File: src/rtl/insn_encoder_pkg.sv
// Shared CPU instruction-format package: field widths, encoder state encoding
// and the byte-packing helper used by the encoder and the instruction decoder.
package insn_encoder_pkg;

  localparam int OPCODE_W = 4;
  localparam int REG_W    = 3;
  localparam int IMM_W    = 4;
  localparam int INSN_W   = 8;

  typedef enum logic [2:0] {
    ST_IDLE  = 3'd0,
    ST_LOAD  = 3'd1,
    ST_DRAIN = 3'd2,
    ST_DONE  = 3'd3,
    ST_ERR   = 3'd4
  } enc_state_t;

  // Low nibble carries the immediate, or {util, reg} for register forms.
  function automatic logic [INSN_W-1:0] encode_insn(
    input logic [OPCODE_W-1:0] opcode,
    input logic                is_imm,
    input logic                util,
    input logic [REG_W-1:0]    rg,
    input logic [IMM_W-1:0]    imm
  );
    return is_imm ? {opcode, imm} : {opcode, util, rg};
  endfunction

endpackage

File: src/rtl/insn_fifo.sv
// Small register-based FIFO with synchronous clear; the head reads as zero
// when empty so downstream data is clean after reset or a flush.
module insn_fifo #(
  parameter int DEPTH = 4,
  parameter int WIDTH = 8
) (
  input  logic             clk,
  input  logic             rst,
  input  logic             clr,
  input  logic             push,
  input  logic             pop,
  input  logic [WIDTH-1:0] din,
  output logic [WIDTH-1:0] dout,
  output logic             full,
  output logic             empty
);

  localparam int PTR_W = $clog2(DEPTH);
  localparam int LVL_W = PTR_W + 1;

  logic [WIDTH-1:0] mem [DEPTH];
  logic [PTR_W-1:0] wr_ptr;
  logic [PTR_W-1:0] rd_ptr;
  logic [LVL_W-1:0] level;
  logic             do_push;
  logic             do_pop;

  assign full    = (level == LVL_W'(DEPTH));
  assign empty   = (level == '0);
  assign do_push = push && !full;
  assign do_pop  = pop && !empty;
  assign dout    = empty ? '0 : mem[rd_ptr];

  always_ff @(posedge clk) begin
    if (rst || clr) begin
      wr_ptr <= '0;
      rd_ptr <= '0;
      level  <= '0;
    end else begin
      if (do_push) wr_ptr <= wr_ptr + 1'b1;
      if (do_pop)  rd_ptr <= rd_ptr + 1'b1;
      case ({do_push, do_pop})
        2'b10:   level <= level + 1'b1;
        2'b01:   level <= level - 1'b1;
        default: level <= level;
      endcase
    end
  end

  // Storage needs no reset: it is only observed through dout while non-empty.
  always_ff @(posedge clk) begin
    if (do_push && !rst && !clr) mem[wr_ptr] <= din;
  end

endmodule

File: src/rtl/insn_encoder.sv
// Packs instruction fields into bytes, buffers them, and streams them into
// instruction memory from a session base address, stopping at the top of memory.
module insn_encoder
  import insn_encoder_pkg::*;
#(
  parameter int FIFO_DEPTH = 4,
  parameter int ADDR_W     = 8
) (
  input  logic                clk,
  input  logic                rst,
  input  logic                start,
  input  logic [ADDR_W-1:0]   base_addr,
  input  logic                in_valid,
  output logic                in_ready,
  input  logic [OPCODE_W-1:0] in_opcode,
  input  logic                in_is_imm,
  input  logic                in_util,
  input  logic [REG_W-1:0]    in_reg,
  input  logic [IMM_W-1:0]    in_imm,
  input  logic                finish,
  output logic                mem_we,
  input  logic                mem_ready,
  output logic [ADDR_W-1:0]   mem_addr,
  output logic [INSN_W-1:0]   mem_wdata,
  output logic                busy,
  output logic                done,
  output logic                overflow,
  output logic [ADDR_W:0]     count
);

  // state    | meaning
  // ST_IDLE  | after reset, waiting for start
  // ST_LOAD  | accepting beats and writing buffered bytes
  // ST_DRAIN | finish seen, writing out what is still buffered
  // ST_DONE  | session complete, waiting for next start
  // ST_ERR   | write hit the last address, buffer discarded

  enc_state_t        state;
  logic              fifo_full;
  logic              fifo_empty;
  logic              fifo_clr;
  logic              push;
  logic              pop;
  logic              start_ok;
  logic              wrap_hit;
  logic [INSN_W-1:0] enc_byte;

  assign enc_byte  = encode_insn(in_opcode, in_is_imm, in_util, in_reg, in_imm);
  assign in_ready  = (state == ST_LOAD) && !fifo_full;
  assign mem_we    = ((state == ST_LOAD) || (state == ST_DRAIN)) && !fifo_empty;
  assign push      = in_valid && in_ready;
  assign pop       = mem_we && mem_ready;
  assign start_ok  = start && ((state == ST_IDLE) || (state == ST_DONE) || (state == ST_ERR));
  assign wrap_hit  = pop && (mem_addr == '1);
  assign fifo_clr  = start_ok || wrap_hit;

  insn_fifo #(
    .DEPTH (FIFO_DEPTH),
    .WIDTH (INSN_W)
  ) u_fifo (
    .clk   (clk),
    .rst   (rst),
    .clr   (fifo_clr),
    .push  (push),
    .pop   (pop),
    .din   (enc_byte),
    .dout  (mem_wdata),
    .full  (fifo_full),
    .empty (fifo_empty)
  );

  always_ff @(posedge clk) begin
    if (rst) begin
      state    <= ST_IDLE;
      mem_addr <= '0;
      count    <= '0;
      overflow <= 1'b0;
      busy     <= 1'b0;
      done     <= 1'b0;
    end else begin
      // The write at the last address still counts, but the address holds.
      if (pop && !wrap_hit) mem_addr <= mem_addr + 1'b1;
      if (pop)              count    <= count + 1'b1;

      unique case (state)
        ST_IDLE, ST_DONE, ST_ERR: begin
          if (start) begin
            state    <= ST_LOAD;
            mem_addr <= base_addr;
            count    <= '0;
            overflow <= 1'b0;
            busy     <= 1'b1;
            done     <= 1'b0;
          end
        end
        ST_LOAD: begin
          if (wrap_hit) begin
            state    <= ST_ERR;
            overflow <= 1'b1;
            busy     <= 1'b0;
          end else if (finish) begin
            state <= ST_DRAIN;
          end
        end
        ST_DRAIN: begin
          if (wrap_hit) begin
            state    <= ST_ERR;
            overflow <= 1'b1;
            busy     <= 1'b0;
          end else if (fifo_empty) begin
            state <= ST_DONE;
            busy  <= 1'b0;
            done  <= 1'b1;
          end
        end
        default: begin
          state <= ST_IDLE;
          busy  <= 1'b0;
          done  <= 1'b0;
        end
      endcase
    end
  end

endmodule

File: config.mk
export PLATFORM = ihp-sg13g2
export DESIGN_NAME = insn_encoder
export DESIGN_NICKNAME = d
export VERILOG_FILES = /design/src/rtl/insn_encoder_pkg.sv /design/src/rtl/insn_fifo.sv /design/src/rtl/insn_encoder.sv
export SDC_FILE = /design/constraint.sdc
export NUM_CORES = 1
export LEC_CHECK = 0
export BUFFER_PORTS_ARGS = -buffer_cell sg13g2_buf_4
export CAP_MARGIN = 20
export CORE_ASPECT_RATIO = 1.25
export CORE_MARGIN = 24
export CORE_UTILIZATION = 52
export CTS_BUF_LIST = sg13g2_buf_8
export DETAILED_ROUTE_END_ITERATION = 8
export GPL_TIMING_DRIVEN = 0
export HOLD_SLACK_MARGIN = 0.05
export PLACE_DENSITY = 0.81
export SLEW_MARGIN = 20
export SYNTH_ARGS = -nofsm -noshare
export SYNTH_HDL_FRONTEND = slang
export SYNTH_SLANG_ARGS = --single-unit
export TNS_END_PERCENT = 5
File: constraint.sdc
create_clock -name clk -period 1.5 [get_ports clk]
set_input_delay 0.075 -clock clk [delete_from_list [all_inputs] [get_ports clk]]
set_output_delay 0.075 -clock clk [all_outputs]
set_load 0.05 [all_outputs]
File: ihp-sg13g2_excerpts/config.mk
# Some lines of ihp-sg13g2/config.mk
# The design's config.mk overrides what is set with ?=.
export DONT_USE_CELLS += \
sg13g2_lgcp_1 \
sg13g2_sighold \
sg13g2_slgcp_1 \
sg13g2_dfrbp_2
export IO_PLACER_V ?= Metal2
export IO_PLACER_H ?= Metal3
export CORE_MARGIN ?= 17.5
export PLACE_DENSITY ?= 0.65
export MIN_ROUTING_LAYER    ?= Metal2
export MAX_ROUTING_LAYER    ?= Metal5
File: ihp-sg13g2_excerpts/tech.lef
# Some lines of ihp-sg13g2/lef/sg13g2_tech.lef
LAYER Metal2
  TYPE ROUTING ;
  DIRECTION VERTICAL ;
  PITCH 0.48 ;
  WIDTH 0.20 ;
END Metal2
LAYER Metal3
  TYPE ROUTING ;
  DIRECTION HORIZONTAL ;
  PITCH 0.42 ;
  WIDTH 0.20 ;
END Metal3
LAYER Metal4
  TYPE ROUTING ;
  DIRECTION VERTICAL ;
  PITCH 0.48 ;
  WIDTH 0.20 ;
END Metal4
LAYER Metal5
  TYPE ROUTING ;
  DIRECTION HORIZONTAL ;
  PITCH 0.42 ;
  WIDTH 0.20 ;
END Metal5
# Some lines of ihp-sg13g2/lef/sg13g2_stdcell.lef
SITE CoreSite
  CLASS CORE ;
  SIZE 0.48 BY 3.78 ;
END CoreSite
File: ihp-sg13g2_excerpts/setRC.tcl
# Some lines of ihp-sg13g2/setRC.tcl
# kohm/um and pF/um, for estimates until the routed wires are extracted.
set_layer_rc -layer Metal2 -resistance 2.53519E-03 -capacitance 1.69121E-04
set_layer_rc -layer Metal3 -resistance 1.54329E-03 -capacitance 1.82832E-04
set_layer_rc -layer Metal4 -resistance 6.31424E-04 -capacitance 1.66454E-04
set_layer_rc -layer Metal5 -resistance 6.84051E-04 -capacitance 8.57431E-05
set_wire_rc -signal -resistance 2.07259E-03 -capacitance 1.73072E-04
set_wire_rc -clock -resistance 2.48603E-03 -capacitance 1.44812E-04
File: ihp-sg13g2_excerpts/cells.lib
/* Excerpt of the cell library that the flow read, with its values unchanged. Cells: for some kinds
   of gate, the type with the most instances after synthesis of run 1. Some cells of the worst setup
   path after synthesis of run 1 are included. Delay tables are given for some arcs of that path.
   Where several tables fit an arc's edges, the slowest sets its delay; tables that set no delay on
   this path are left out. Further tables are examples, with their first few index points only.
   Everything else is left out. */
/* ihp-sg13g2/lib/sg13g2_stdcell_typ_1p20V_25C.lib */
library (sg13g2_stdcell_typ_1p20V_25C) {
  delay_model : table_lookup;
  capacitive_load_unit (1,pf);
  leakage_power_unit : "1pW";
  time_unit : "1ns";
  voltage_unit : "1V";
  nom_temperature : 25;
  nom_voltage : 1.2;
  operating_conditions (sg13g2_stdcell_typ_1p20V_25C) {
    process : 1;
    temperature : 25;
    voltage : 1.2;
  }
  power_lut_template (POWER_7x7ds1) {
    variable_1 : input_transition_time;
    variable_2 : total_output_net_capacitance;
  }
  lu_table_template (TIMING_DELAY_7x7ds1) {
    variable_1 : input_net_transition;
    variable_2 : total_output_net_capacitance;
  }
  power_lut_template (passive_POWER_7x1ds1) {
    variable_1 : input_transition_time;
  }
  cell (sg13g2_buf_4) {
    area : 14.5152;
    pin (X) {
      direction : "output";
      function : "A";
      timing () {
        related_pin : "A";
        timing_sense : positive_unate;
        timing_type : combinational;
        cell_fall (TIMING_DELAY_7x7ds1) {
          index_1 ("0.0186, 0.0966, 0.174, 0.3294, 0.6408, 1.263, 2.5074");
          index_2 ("0.001, 0.0936, 0.156, 0.2592, 0.432, 0.72, 1.2");
          values ( \
            "0.0624446, 0.126646, 0.162059, 0.219971, 0.3164, 0.47678, 0.744084", \
            "0.0998451, 0.165055, 0.200625, 0.258456, 0.354944, 0.515315, 0.782426", \
            "0.124525, 0.191821, 0.227359, 0.285247, 0.381483, 0.541902, 0.809068", \
            "0.159644, 0.231784, 0.267445, 0.325087, 0.421314, 0.581694, 0.848629", \
            "0.206049, 0.287523, 0.324136, 0.381138, 0.476863, 0.636349, 0.903047", \
            "0.260422, 0.356317, 0.393672, 0.451581, 0.546171, 0.704788, 0.970741", \
            "0.316414, 0.433542, 0.476436, 0.536923, 0.632485, 0.792146, 1.05667" \
          );
        }
      }
    }
    pin (A) {
      direction : "input";
      capacitance : 0.00370215;
    }
  }
  cell (sg13g2_dfrbpq_1) {
    area : 48.9888;
    cell_leakage_power : 510.516;
    pin (Q) {
      direction : "output";
      function : "IQ";
    }
    pin (CLK) {
      direction : "input";
      capacitance : 0.00276968;
      internal_power () {
        rise_power (passive_POWER_7x1ds1) {
          index_1 ("0.0186, 0.0966, 0.174");
          values ( \
            "0.0110468, 0.0106605, 0.0106869" \
          );
        }
      }
    }
    pin (D) {
      direction : "input";
      capacitance : 0.00141962;
    }
    pin (RESET_B) {
      direction : "input";
      capacitance : 0.00508666;
    }
    ff (IQ,IQN) {
      clear : "RESET_B'";
      clocked_on : "CLK";
      next_state : "D";
    }
  }
  cell (sg13g2_mux2_1) {
    area : 18.144;
    cell_leakage_power : 246.339;
    pin (X) {
      direction : "output";
      function : "(!S*A0)+(S*A1)";
      timing () {
        related_pin : "S";
        timing_sense : negative_unate;
        timing_type : combinational;
        when : "(A0 * !A1)";
        cell_fall (TIMING_DELAY_7x7ds1) {
          index_1 ("0.0186, 0.0966, 0.174, 0.3294, 0.6408, 1.263, 2.5074");
          index_2 ("0.001, 0.0234, 0.039, 0.0648, 0.108, 0.18, 0.3");
          values ( \
            "0.138607, 0.204684, 0.240811, 0.299048, 0.395457, 0.555442, 0.821987", \
            "0.171992, 0.237997, 0.274246, 0.332492, 0.428918, 0.58914, 0.855724", \
            "0.193266, 0.259153, 0.295551, 0.353757, 0.450214, 0.610351, 0.876965", \
            "0.223782, 0.289763, 0.326061, 0.384371, 0.480781, 0.640974, 0.90745", \
            "0.268417, 0.334422, 0.370815, 0.429111, 0.525507, 0.685743, 0.952196", \
            "0.330238, 0.396961, 0.433315, 0.491585, 0.588106, 0.748273, 1.01484", \
            "0.412935, 0.481315, 0.517845, 0.576458, 0.672935, 0.833431, 1.0999" \
          );
        }
      }
      internal_power () {
        related_pin : "S";
        rise_power (POWER_7x7ds1) {
          index_1 ("0.0186, 0.0966");
          index_2 ("0.001, 0.0234");
          values ( \
            "0.00907677, 0.00945737", \
            "0.00898543, 0.00934673" \
          );
        }
      }
    }
    pin (A0) {
      direction : "input";
      capacitance : 0.00278055;
    }
    pin (A1) {
      direction : "input";
      capacitance : 0.00288461;
    }
    pin (S) {
      direction : "input";
      capacitance : 0.00505031;
    }
  }
  cell (sg13g2_nor2_1) {
    area : 7.2576;
    cell_leakage_power : 82.9235;
    pin (Y) {
      direction : "output";
      function : "!(A+B)";
    }
    pin (A) {
      direction : "input";
      capacitance : 0.00304068;
    }
    pin (B) {
      direction : "input";
      capacitance : 0.00291906;
    }
  }
}
The excerpt's cells in the synthesized netlist of run 1 --
Instances and area:
- dfrbpq_1 | count 64, total area 3135.3 um^2
- mux2_1 | count 38, total area 689.5 um^2
- nor2_1 | count 30, total area 217.7 um^2
- buf_4 | count 2, total area 29.0 um^2
- other types (29) | count 156, total area 1885.1 um^2
- total | count 290, total area 5956.6 um^2

Cell delays on the worst setup path before layout of run 1 --
Ideal clock, no wire load.
Launch: kind register to register, clock arrival at the launching flip-flop 0.0000 ns
Arcs:
- dfrbpq_1 | pins CLK->Q, transitions rise->rise, slew at the input 0.0000 ns, output load 0.0173 pF, cell delay 0.1948 ns
- buf_16 | pins A->X, transitions rise->rise, slew at the input 0.0798 ns, output load 0.0346 pF, cell delay 0.0923 ns
- xnor2_1 | pins A->Y, transitions rise->rise, slew at the input 0.0254 ns, output load 0.0200 pF, cell delay 0.1692 ns
- or4_1 | pins B->X, transitions rise->rise, slew at the input 0.1936 ns, output load 0.0065 pF, cell delay 0.1590 ns
- o21ai_1 | pins A2->Y, transitions rise->fall, slew at the input 0.0435 ns, output load 0.0036 pF, cell delay 0.0579 ns
- buf_4 | pins A->X, transitions fall->fall, slew at the input 0.0548 ns, output load 0.0260 pF, cell delay 0.0973 ns
- nor4_2 | pins D->Y, transitions fall->rise, slew at the input 0.0357 ns, output load 0.0408 pF, cell delay 0.3089 ns
- mux2_1 | pins S->X, transitions rise->fall, slew at the input 0.3973 ns, output load 0.0014 pF, cell delay 0.2348 ns
At the end point: arrival 1.3141 ns, data required time 1.3779 ns, path slack 0.0638 ns

==> flow_metrics.env, run 1 <==
export IMPL_die_w_um=143.7
export IMPL_setup_viol=0
export IMPL_first_pass_iters=4
export IMPL_cp_required_ns=1.60
export IMPL_outcome="finished, violations left"
export IMPL_hold_violations=0
export IMPL_tightest_slew_ns=0.4149
export IMPL_hpwl_um=8369
export IMPL_grt_pass1_vias=2648
export IMPL_htreeDepth=4
export IMPL_dpl_instance_area_sq_mm=0.007285
export IMPL_ys_types=33
export IMPL_cpPeakStageDelay_ns=0.20
export IMPL_wl_metal3_um=4417
export IMPL_post_route_util_pct=71.89
export IMPL_cts_buffers=17
export IMPL_drt_iter0_drc=139
export IMPL_crit_fanout=8
export IMPL_p_total_w=0.004589
export IMPL_skew_ns=0.004978
export IMPL_synth_seq_cells=64
export IMPL_grt_pass1_wl_um=17350
export IMPL_insertion_delay_ns=0.22
export IMPL_gp_congestion=0.5106
export IMPL_design_area_sq_mm=0.008047
export IMPL_die_area_sq_mm=0.02410
export IMPL_reg2reg_slack_ns=0.07
export IMPL_drc=0
export IMPL_holdWs_ns=0.06412
export IMPL_ant_nets=0
export IMPL_wl_per_cell_um=23.89
export IMPL_wl_um=10940
export IMPL_path_class="flop to flop"
export IMPL_cts_tree="built"
export IMPL_power_density_mw_per_mm2=570.3
export IMPL_io_buffers=55
export IMPL_cp_arrival_ns=1.53
export IMPL_grt_start_max_net_pins=17
export IMPL_num_antenna_cells=0
export IMPL_setup_tns_ns=0
export IMPL_end_kind="flop"
export IMPL_netlist_instances=290
export IMPL_vias_per_cell=5.524
export IMPL_ys_warn_count=1
export IMPL_initial_core_util_pct=53.22
export IMPL_drv_cap=0
export IMPL_root_buffer="buf_8"
export IMPL_p_leak_nw=261.7
export IMPL_worst_r2r_cell_count=8
export IMPL_area_growth_pct=35.09
export IMPL_gr_total_overflow=0
export IMPL_pin_count=57
export IMPL_path_clk_slew_ns=0.03
export IMPL_worst_setup_path_start_kind="flop"
export IMPL_ys_seq_area_share_pct=52.64
export IMPL_drv_slew=0
export IMPL_vias=2530
export IMPL_hold_path_class="input port to flop"
export IMPL_nNetsFinal=487
export IMPL_yosys_most_used_dff="dfrbpq_1"
export IMPL_r2r_end="u_fifo.mem[1][4]$_DFFE_PP_"
export IMPL_drv_fanout=1
export IMPL_final_cell_mix="tiehi, dfrbpq_1, buf_4"
export IMPL_drive_gt1_share_pct=23.58
export IMPL_final_common_cell="tiehi"
export IMPL_wl_metal4_um=238
export IMPL_wl_metal2_um=6286
export IMPL_max_freq_mhz=698.4
export IMPL_max_slew_margin_pct=83.45
export IMPL_avgSynthCellArea_sq_um=20.54
export IMPL_period_minus_slack_ns=1.432
export IMPL_violations="max-fanout violations"
export IMPL_std_cell_rows=31
export IMPL_rsz0062_at_grt="true"
export IMPL_antenna_found_initial=0
export IMPL_tapCellCount=0
export IMPL_crit_start="state[0]$_SDFFE_PP0P_"
export IMPL_top_layer="Metal4"
export IMPL_clock_sinks=64
export IMPL_die_y_um=167.7
export IMPL_slowest_stage="dfrbpq_2"
export IMPL_fin_crit_sh_pct=95.46
export IMPL_cts_path_max_buffers=2
export IMPL_cp_cell_sequence="buf_16 -> buf_4 -> nor2b_2 -> and2_2 -> nand3_1 -> nor4_2 -> buf_8 -> mux2_1"
export IMPL_fp_coreArea_sq_mm=0.01119
export IMPL_crit_end="u_fifo.mem[1][4]$_DFFE_PP_"
export IMPL_grt_usage_pct=6.575
export IMPL_r2r_start="state[0]$_SDFFE_PP0P_"
export IMPL_syn_cell_area_sq_mm=0.005957
export IMPL_peakVddDrop_mv=4.260
==> metrics by stage <==
stage	worst slack, ns	std cells
after CTS	0.003964	452
after global placement	-0.2674	408
after floorplan	0.06379	353
after global routing	-0.01647	458
final	0.06811	458
after detailed placement	-0.4520	418
==> sequential cells by signal (all words and copies together), names as in the netlist, named ones only <==
name,count
done,1
u_fifo.level,3
overflow,1
busy,1
count,9
mem_addr,8
u_fifo.rd_ptr,2
u_fifo.wr_ptr,2
state,3
u_fifo.mem,32
==> worst min-delay path by stage <==
stage	start	end	slack, ns	cells after the start
5_1_grt	in_opcode[1]	u_fifo.mem[0][5]$_DFFE_PP_	0.05	2
3_3_place_gp	rst	state[2]$_SDFFE_PP0P_	0.24	2
2_1_floorplan	rst	overflow$_SDFFE_PP0P_	0.13	1
6_report	base_addr[5]	mem_addr[5]$_SDFF_PP0_	0.06	3
4_1_cts	base_addr[4]	mem_addr[4]$_SDFF_PP0_	0.05	3
3_5_place_dp	rst	state[2]$_SDFFE_PP0P_	0.25	2
==> synthesized netlist by cell type (6+ instances only) <==
cell type / instances / share of area (%)
buf_1: 7 / 0.85
mux4_1: 8 / 5.1
inv_1: 7 / 0.64
mux2_1: 38 / 12
nor2_1: 30 / 3.7
and2_1: 11 / 1.7
nor2b_1: 6 / 0.91
nand3_1: 8 / 1.2
xor2_1: 11 / 2.7
dfrbpq_1: 64 / 53
xnor2_1: 7 / 1.7
nor3_1: 7 / 1.1
nand2_1: 13 / 1.6
nand4_1: 6 / 1.1
o21ai_1: 15 / 2.3
a21oi_1: 18 / 2.7
==> report_power, final <==
group	total [W]	internal (W)	switching (W)
clock network	0.00128	0.000821	0.000462
logic	0.000671	0.000358	0.000313
registers	0.00263	0.00256	0.0000779
==> area by class of cell <==
class / instances / area, sq um
Tie cell: 64 / 464.5
Fill cell: 480 / 3146
Sequential cell: 64 / 3139
Clock buffer: 17 / 401.0
Timing Repair Buffer: 88 / 1203
Multi-Input combinational cell: 206 / 2656
Buffer: 12 / 145.2
Inverter: 7 / 38.10
==> cells by family (layout without fill, tap and decap cells) <==
kind of cell / count (synthesis) / in the layout / share of synthesized area, %
xor+xnor: 18 / 18 / 4.386
simple gates: 102 / 102 / 16.51
other cells: 1 / 64 / 0.1218
compound gates: 40 / 40 / 6.609
flops: 64 / 64 / 52.64
mux: 46 / 46 / 16.69
buf+inv: 19 / 124 / 3.046
==> critical path: cells and delay by family, from the launching register on <==
family,cells,cell delay (ns)
buffers and inverters,3,0.31
flip-flops,1,0.20
multiplexers,1,0.17
AND/OR/NAND/NOR,4,0.63
==> layer usage <==
layer	global-route usage (%)	vias to the layer above
Metal1	-	1372
Metal2	17.64	1125
Metal3	9.448	33
Metal4	0	0
Metal5	0	-
==> what timing repair did <==
item,4_1_cts,5_1_grt
setup buffers,13,5
endpoints found under the hold margin,7,1
hold buffers,4,1
pin swaps,8,5
resized for setup,9,14
setup endpoints to repair,57,50
No activity file was read; power rests on OpenSTA's default activity.
==> run 2: changes to the inputs <==
--- a/config.mk
+++ b/config.mk
@@ -5,16 +5,16 @@
 export SDC_FILE = /design/constraint.sdc
 export NUM_CORES = 1
 export LEC_CHECK = 0
-export BUFFER_PORTS_ARGS = -buffer_cell sg13g2_buf_4
 export CAP_MARGIN = 20
 export CORE_ASPECT_RATIO = 1.25
 export CORE_MARGIN = 24
-export CORE_UTILIZATION = 52
+export CORE_UTILIZATION = 56
 export CTS_BUF_LIST = sg13g2_buf_8
 export DETAILED_ROUTE_END_ITERATION = 8
+export DONT_BUFFER_PORTS = 1
 export GPL_TIMING_DRIVEN = 0
 export HOLD_SLACK_MARGIN = 0.05
-export PLACE_DENSITY = 0.81
+export PLACE_DENSITY = 0.8
 export SLEW_MARGIN = 20
 export SYNTH_ARGS = -nofsm -noshare
 export SYNTH_HDL_FRONTEND = slang
==> flow_metrics.env, run 2 (synthesized netlist as in run 1, its figures left out) <==
export IMPL_outcome="finished, violations left"
export IMPL_violations="max-fanout violations, negative setup slack"
export IMPL_vias_per_cell=5.912
export IMPL_path_class="flop to output pin"
export IMPL_drive_gt1_share_pct=14.49
export IMPL_hold_path_class="input port to flop"
export IMPL_worst_r2r_cell_count=10
export IMPL_wl_um=11070
export IMPL_final_cell_mix="tiehi, dfrbpq_1, mux2_1"
export IMPL_vias=2489
export IMPL_skew_ns=0.004109
export IMPL_regMostFlops="u_fifo.mem"
export IMPL_worst_setup_path_start_kind="flop"
export IMPL_largestRegisters="u_fifo.mem x32, count x9, mem_addr x8"
export IMPL_tightest_slew_ns=0.7746
export IMPL_initial_core_util_pct=58.96
export IMPL_cp_arrival_ns=1.45
export IMPL_worstHoldStart="finish"
export IMPL_gp_congestion=0.5226
export IMPL_insertion_delay_ns=0.22
export IMPL_max_slew_margin_pct=69.11
export IMPL_num_antenna_cells=0
export IMPL_end_kind="output pin"
export IMPL_dpl_instance_area_sq_mm=0.006486
export IMPL_die_y_um=163.3
export IMPL_multi_input_area_sq_mm=0.002664
export IMPL_peakVddDrop_mv=3.903
export IMPL_max_freq_mhz=656.4
export IMPL_r2r_end="mem_addr[6]$_SDFF_PP0_"
export IMPL_hold_path_cell_count=4
export IMPL_drt_iter0_drc=160
export IMPL_first_pass_iters=4
export IMPL_ant_nets=0
export IMPL_grt_pass1_wl_um=16800
export IMPL_fillers=424
export IMPL_hold_violations=0
export IMPL_holdWs_ns=0.09434
export IMPL_drv_cap=0
export IMPL_p_leak_nw=215.8
export IMPL_design_area_sq_mm=0.007488
export IMPL_largest_reg_flops=32
export IMPL_reg2reg_slack_ns=0.07
export IMPL_tapCellCount=0
export IMPL_dp_cells=363
export IMPL_cp_required_ns=1.42
export IMPL_die_w_um=140.2
export IMPL_rsz0062_at_grt="true"
export IMPL_cts_buffers=17
export IMPL_fp_coreArea_sq_mm=0.01010
export IMPL_final_cell_count_no_fill=421
export IMPL_drc=0
export IMPL_grt_pass1_vias=2445
export IMPL_drv_slew=0
export IMPL_fin_crit_sh_pct=101.6
export IMPL_final_common_cell="tiehi"
export IMPL_drv_fanout=1
export IMPL_htreeDepth=4
export IMPL_hold_end="state[1]$_SDFFE_PP0P_"
export IMPL_pre_cts_ws_ns=-0.4443
export IMPL_grt_usage_pct=6.881
export IMPL_cts_path_max_buffers=2
export IMPL_power_density_mw_per_mm2=603.1
export IMPL_path_clk_slew_ns=0.03
export IMPL_hpwl_um=7957
export IMPL_period_minus_slack_ns=1.524
export IMPL_area_growth_pct=25.71
export IMPL_seqCellArea_sq_mm=0.003148
export IMPL_wl_per_cell_um=26.29
export IMPL_cts_tree="built"
export IMPL_antenna_found_initial=0
export IMPL_io_buffers=0
export IMPL_clock_sinks=64
export IMPL_setup_viol=1
export IMPL_root_buffer="buf_8"
export IMPL_layout_setup_ws_ns=-0.02358
export IMPL_r2r_start="state[0]$_SDFFE_PP0P_"
export IMPL_gr_total_overflow=0
export IMPL_nNetsFinal=450
export IMPL_grt_start_max_net_pins=17
export IMPL_die_area_sq_mm=0.02290
export IMPL_std_cell_rows=29
export IMPL_pin_count=57
export IMPL_crit_fanout=8
-- run 2: cell types whose count changed in the layout (fill, tap and decap cells not counted), sizes merged --
cell / change
buf: -45
dlygate4sd3: +8
-- run 2: layout make-up --
| class | count | area share, % |
|---|---|---|
| plain buffers | 12 | 1.963 |
| clock buffers | 17 | 5.355 |
| inverters | 7 | 0.5088 |
| multi-input cells | 206 | 35.57 |
| flip-flops and latches | 64 | 42.04 |
| tie cells | 64 | 6.203 |
| repair buffers | 51 | 8.360 |
-- run 2: per-layer routing --
metal / wire length, um / up-vias / track usage [%]
Metal5: 0 / - / 0
Metal4: 398 / 0 / 0.08170
Metal3: 4244 / 73 / 9.575
Metal2: 6425 / 1108 / 19.06
Metal1: - / 1308 / -
-- run 2: how the worst max path moves through the flow --
stage | slack, ns | depth (start not counted) | start | to
CTS | 0.001 | 8 | state[2]$_SDFFE_PP0P_ | u_fifo.mem[1][0]$_DFFE_PP_
global route | -0.1 | 6 | state[0]$_SDFFE_PP0P_ | mem_we
detailed placement | -0.44 | 8 | state[0]$_SDFFE_PP0P_ | u_fifo.mem[2][3]$_DFFE_PP_
global placement | -0.24 | 7 | state[0]$_SDFFE_PP0P_ | u_fifo.mem[2][3]$_DFFE_PP_
finish | -0.02 | 6 | state[0]$_SDFFE_PP0P_ | mem_we
floorplan | 0.06 | 7 | state[0]$_SDFFE_PP0P_ | u_fifo.mem[0][0]$_DFFE_PP_
-- run 2: critical path: stages, from the launching register on --
cell,delay (ns)
dfrbpq_2,0.19
buf_16,0.08
buf_8,0.08
xnor2_1,0.11
buf_2,0.10
buf_1,0.08
nor3_1,0.59
-- run 2: power by group --
group / total (W) / switching, W / internal, W
clock: 0.00127 / 0.000448 / 0.000821
combinational: 0.000547 / 0.000246 / 0.000301
sequential: 0.00270 / 0.000138 / 0.00256
total: 0.00452 / 0.000832 / 0.00368
-- run 2: what timing repair did --
| item | in CTS | in global routing |
|---|---|---|
| setup buffers | 10 | 18 |
| resized for setup | 16 | 16 |
| pin swaps | 9 | 11 |
| hold buffers | 13 | 0 |
| hold endpoints to repair | 30 | 0 |
| setup endpoints to repair | 57 | 49 |
-- run 2: through the flow --
step | TNS, ns | power [W] | util [%]
2_1_floorplan | 0 | 0.003076 | -
3_3_place_gp | -7.422 | 0.003146 | 63.49
3_5_place_dp | -17.51 | 0.003174 | 64.21
4_1_cts | 0 | 0.004509 | 72.05
5_1_grt | -0.3603 | 0.004694 | 74.12
6_report | -0.02358 | 0.004516 | 74.12
==> run 3: changes to the inputs <==
--- a/config.mk
+++ b/config.mk
@@ -6,15 +6,17 @@
 export NUM_CORES = 1
 export LEC_CHECK = 0
 export CAP_MARGIN = 20
+export CELL_PAD_IN_SITES_DETAIL_PLACEMENT = 1
+export CELL_PAD_IN_SITES_GLOBAL_PLACEMENT = 2
 export CORE_ASPECT_RATIO = 1.25
 export CORE_MARGIN = 24
-export CORE_UTILIZATION = 56
+export CORE_UTILIZATION = 40
 export CTS_BUF_LIST = sg13g2_buf_8
 export DETAILED_ROUTE_END_ITERATION = 8
 export DONT_BUFFER_PORTS = 1
 export GPL_TIMING_DRIVEN = 0
 export HOLD_SLACK_MARGIN = 0.05
-export PLACE_DENSITY = 0.8
+export PLACE_DENSITY = 0.81
 export SLEW_MARGIN = 20
 export SYNTH_ARGS = -nofsm -noshare
 export SYNTH_HDL_FRONTEND = slang
==> flow_metrics.env, run 3 (synthesized netlist as in run 1, its figures left out) <==
export IMPL_crit_top_cell="xnor2_1"
export IMPL_slowest_stage="nor4_2"
export IMPL_path_class="flop to flop"
export IMPL_regMostFlops="u_fifo.mem"
export IMPL_rsz0062_at_grt="true"
export IMPL_dp_cells=363
export IMPL_skew_ns=0.005864
export IMPL_dpl_instance_area_sq_mm=0.006486
export IMPL_insertion_delay_ns=0.22
export IMPL_path_clk_slew_ns=0.03
export IMPL_grt_pass1_wl_um=18480
export IMPL_die_y_um=184.4
export IMPL_area_growth_pct=24.31
export IMPL_worst_setup_path_start_kind="flop"
export IMPL_p_int_w=0.003667
export IMPL_power_density_mw_per_mm2=611.3
export IMPL_drv_fanout=1
export IMPL_cts_tree="built"
export IMPL_cpPeakStageDelay_ns=0.30
export IMPL_max_slew_margin_pct=80.67
export IMPL_p_switching_w=0.0008589
export IMPL_fp_coreArea_sq_mm=0.01442
export IMPL_setup_viol=0
export IMPL_largestRegisters="u_fifo.mem x32, count x9, mem_addr x8"
export IMPL_die_area_sq_mm=0.02898
export IMPL_root_buffer="buf_8"
export IMPL_hold_violations=0
export IMPL_final_cell_mix="tiehi, dfrbpq_1, mux2_1"
export IMPL_pin_count=57
export IMPL_crit_end="mem_addr[6]$_SDFF_PP0_"
export IMPL_clockPowerShare_pct=28.6
export IMPL_std_cell_rows=35
export IMPL_gp_congestion=0.5091
export IMPL_wl_per_cell_um=29.11
export IMPL_period_minus_slack_ns=1.444
export IMPL_p_total_w=0.004526
export IMPL_final_cell_count_no_fill=411
export IMPL_worst_r2r_cell_count=7
export IMPL_cp_cell_sequence="buf_8 -> xnor2_1 -> buf_2 -> nor4_2 -> and4_1 -> xnor2_1 -> a21oi_1"
export IMPL_p_leak_nw=446.7
export IMPL_htreeDepth=4
export IMPL_outcome="finished, violations left"
export IMPL_crit_start="state[0]$_SDFFE_PP0P_"
export IMPL_grt_usage_pct=5.861
export IMPL_end_kind="flop"
export IMPL_crit_cells=7
export IMPL_cts_buffers=17
export IMPL_initial_core_util_pct=41.32
export IMPL_holdWs_ns=0.09205
export IMPL_hpwl_um=8844
export IMPL_cp_arrival_ns=1.54
export IMPL_violations="max-fanout violations"
export IMPL_p_comb_share_pct=11.7
export IMPL_drv_cap=0
export IMPL_path_delay_family="simple AND/OR/NAND/NOR gates"
export IMPL_drt_iter0_drc=145
export IMPL_num_antenna_cells=0
export IMPL_nNetsFinal=440
export IMPL_final_common_cell="tiehi"
export IMPL_drv_slew=0
export IMPL_grt_start_max_net_pins=17
export IMPL_wl_um=11960
export IMPL_r2r_start="state[0]$_SDFFE_PP0P_"
export IMPL_vias_per_cell=5.839
export IMPL_fin_crit_sh_pct=96.26
export IMPL_drive_gt1_share_pct=15.33
export IMPL_drc=0
export IMPL_ant_nets=0
export IMPL_tightest_slew_ns=0.4847
export IMPL_gr_total_overflow=0
export IMPL_path_buf_inv=2
export IMPL_tapCellCount=0
export IMPL_r2r_end="mem_addr[6]$_SDFF_PP0_"
export IMPL_worstHoldStart="start"
export IMPL_largest_reg_flops=32
export IMPL_io_buffers=0
export IMPL_cp_required_ns=1.60
export IMPL_post_route_util_pct=51.37
export IMPL_peakVddDrop_mv=4.788
export IMPL_swShare_pct=18.98
export IMPL_antenna_found_initial=0
export IMPL_reg2reg_slack_ns=0.06
export IMPL_cts_path_max_buffers=2
export IMPL_power_frac_seq_pct=59.6
export IMPL_die_w_um=157.2
export IMPL_clock_sinks=64
export IMPL_grt_pass1_vias=2664
export IMPL_design_area_sq_mm=0.007405
export IMPL_first_pass_iters=4
export IMPL_crit_fanout=8
export IMPL_max_freq_mhz=692.5
export IMPL_hold_path_class="input port to flop"
export IMPL_vias=2400
## run 3: power by group through the flow
stage	combinational, W	clock (W)	sequential [W]
after floorplan	0.000392	0	0.00268
after global placement	0.000448	0	0.00271
after detailed placement	0.000471	0	0.00271
after CTS	0.000534	0.00133	0.00270
after global routing	0.000587	0.00139	0.00272
final	0.000531	0.00129	0.00270
## run 3: metrics by stage
stage	setup slack, ns	TNS [ns]
2_1_floorplan	0.06379	0
3_3_place_gp	-0.3169	-9.679
3_5_place_dp	-0.5407	-21.27
4_1_cts	0.008714	0
5_1_grt	-0.03471	-0.1412
6_report	0.05604	0
## run 3: worst min-delay path by stage
stage                     cells past startpoint                    end
after global routing                          3      done$_SDFFE_PP0P_
after detailed placement                      1  overflow$_SDFFE_PP0P_
after floorplan                               1  overflow$_SDFFE_PP0P_
after global placement                        1  state[2]$_SDFFE_PP0P_
after CTS                                     3      done$_SDFFE_PP0P_
final                                         3      done$_SDFFE_PP0P_
## run 3: layer usage
metal	wire (um)	global-route usage (%)	vias to the layer above
Metal1	-	-	1286
Metal2	7288	15.81	1098
Metal3	4606	8.426	16
Metal4	69	0	0
Metal5	0	0	-
## run 3: worst register-to-register path, stage by stage (launching register included)
cell and delay (ns):
dfrbpq_2 0.20, buf_8 0.09, xnor2_1 0.12, buf_2 0.11, nor4_2 0.30, and4_1 0.29, xnor2_1 0.12, a21oi_1 0.09
## run 3: area by class of cell
cell class / instances / area [sq um]
Buffer: 11 / 101.6
Clock buffer: 17 / 401.0
Fill cell: 919 / 7011
Inverter: 7 / 38.10
Multi-Input combinational cell: 206 / 2674
Sequential cell: 64 / 3150
Tie cell: 64 / 464.5
Timing Repair Buffer: 42 / 575.2
## run 3: repair_timing
item	in CTS	in global routing
gates resized for setup	25	10
pin swaps	8	7
hold endpoints to repair	30	0
endpoints found under the setup margin	61	48
hold buffers	13	0
setup buffers	11	8
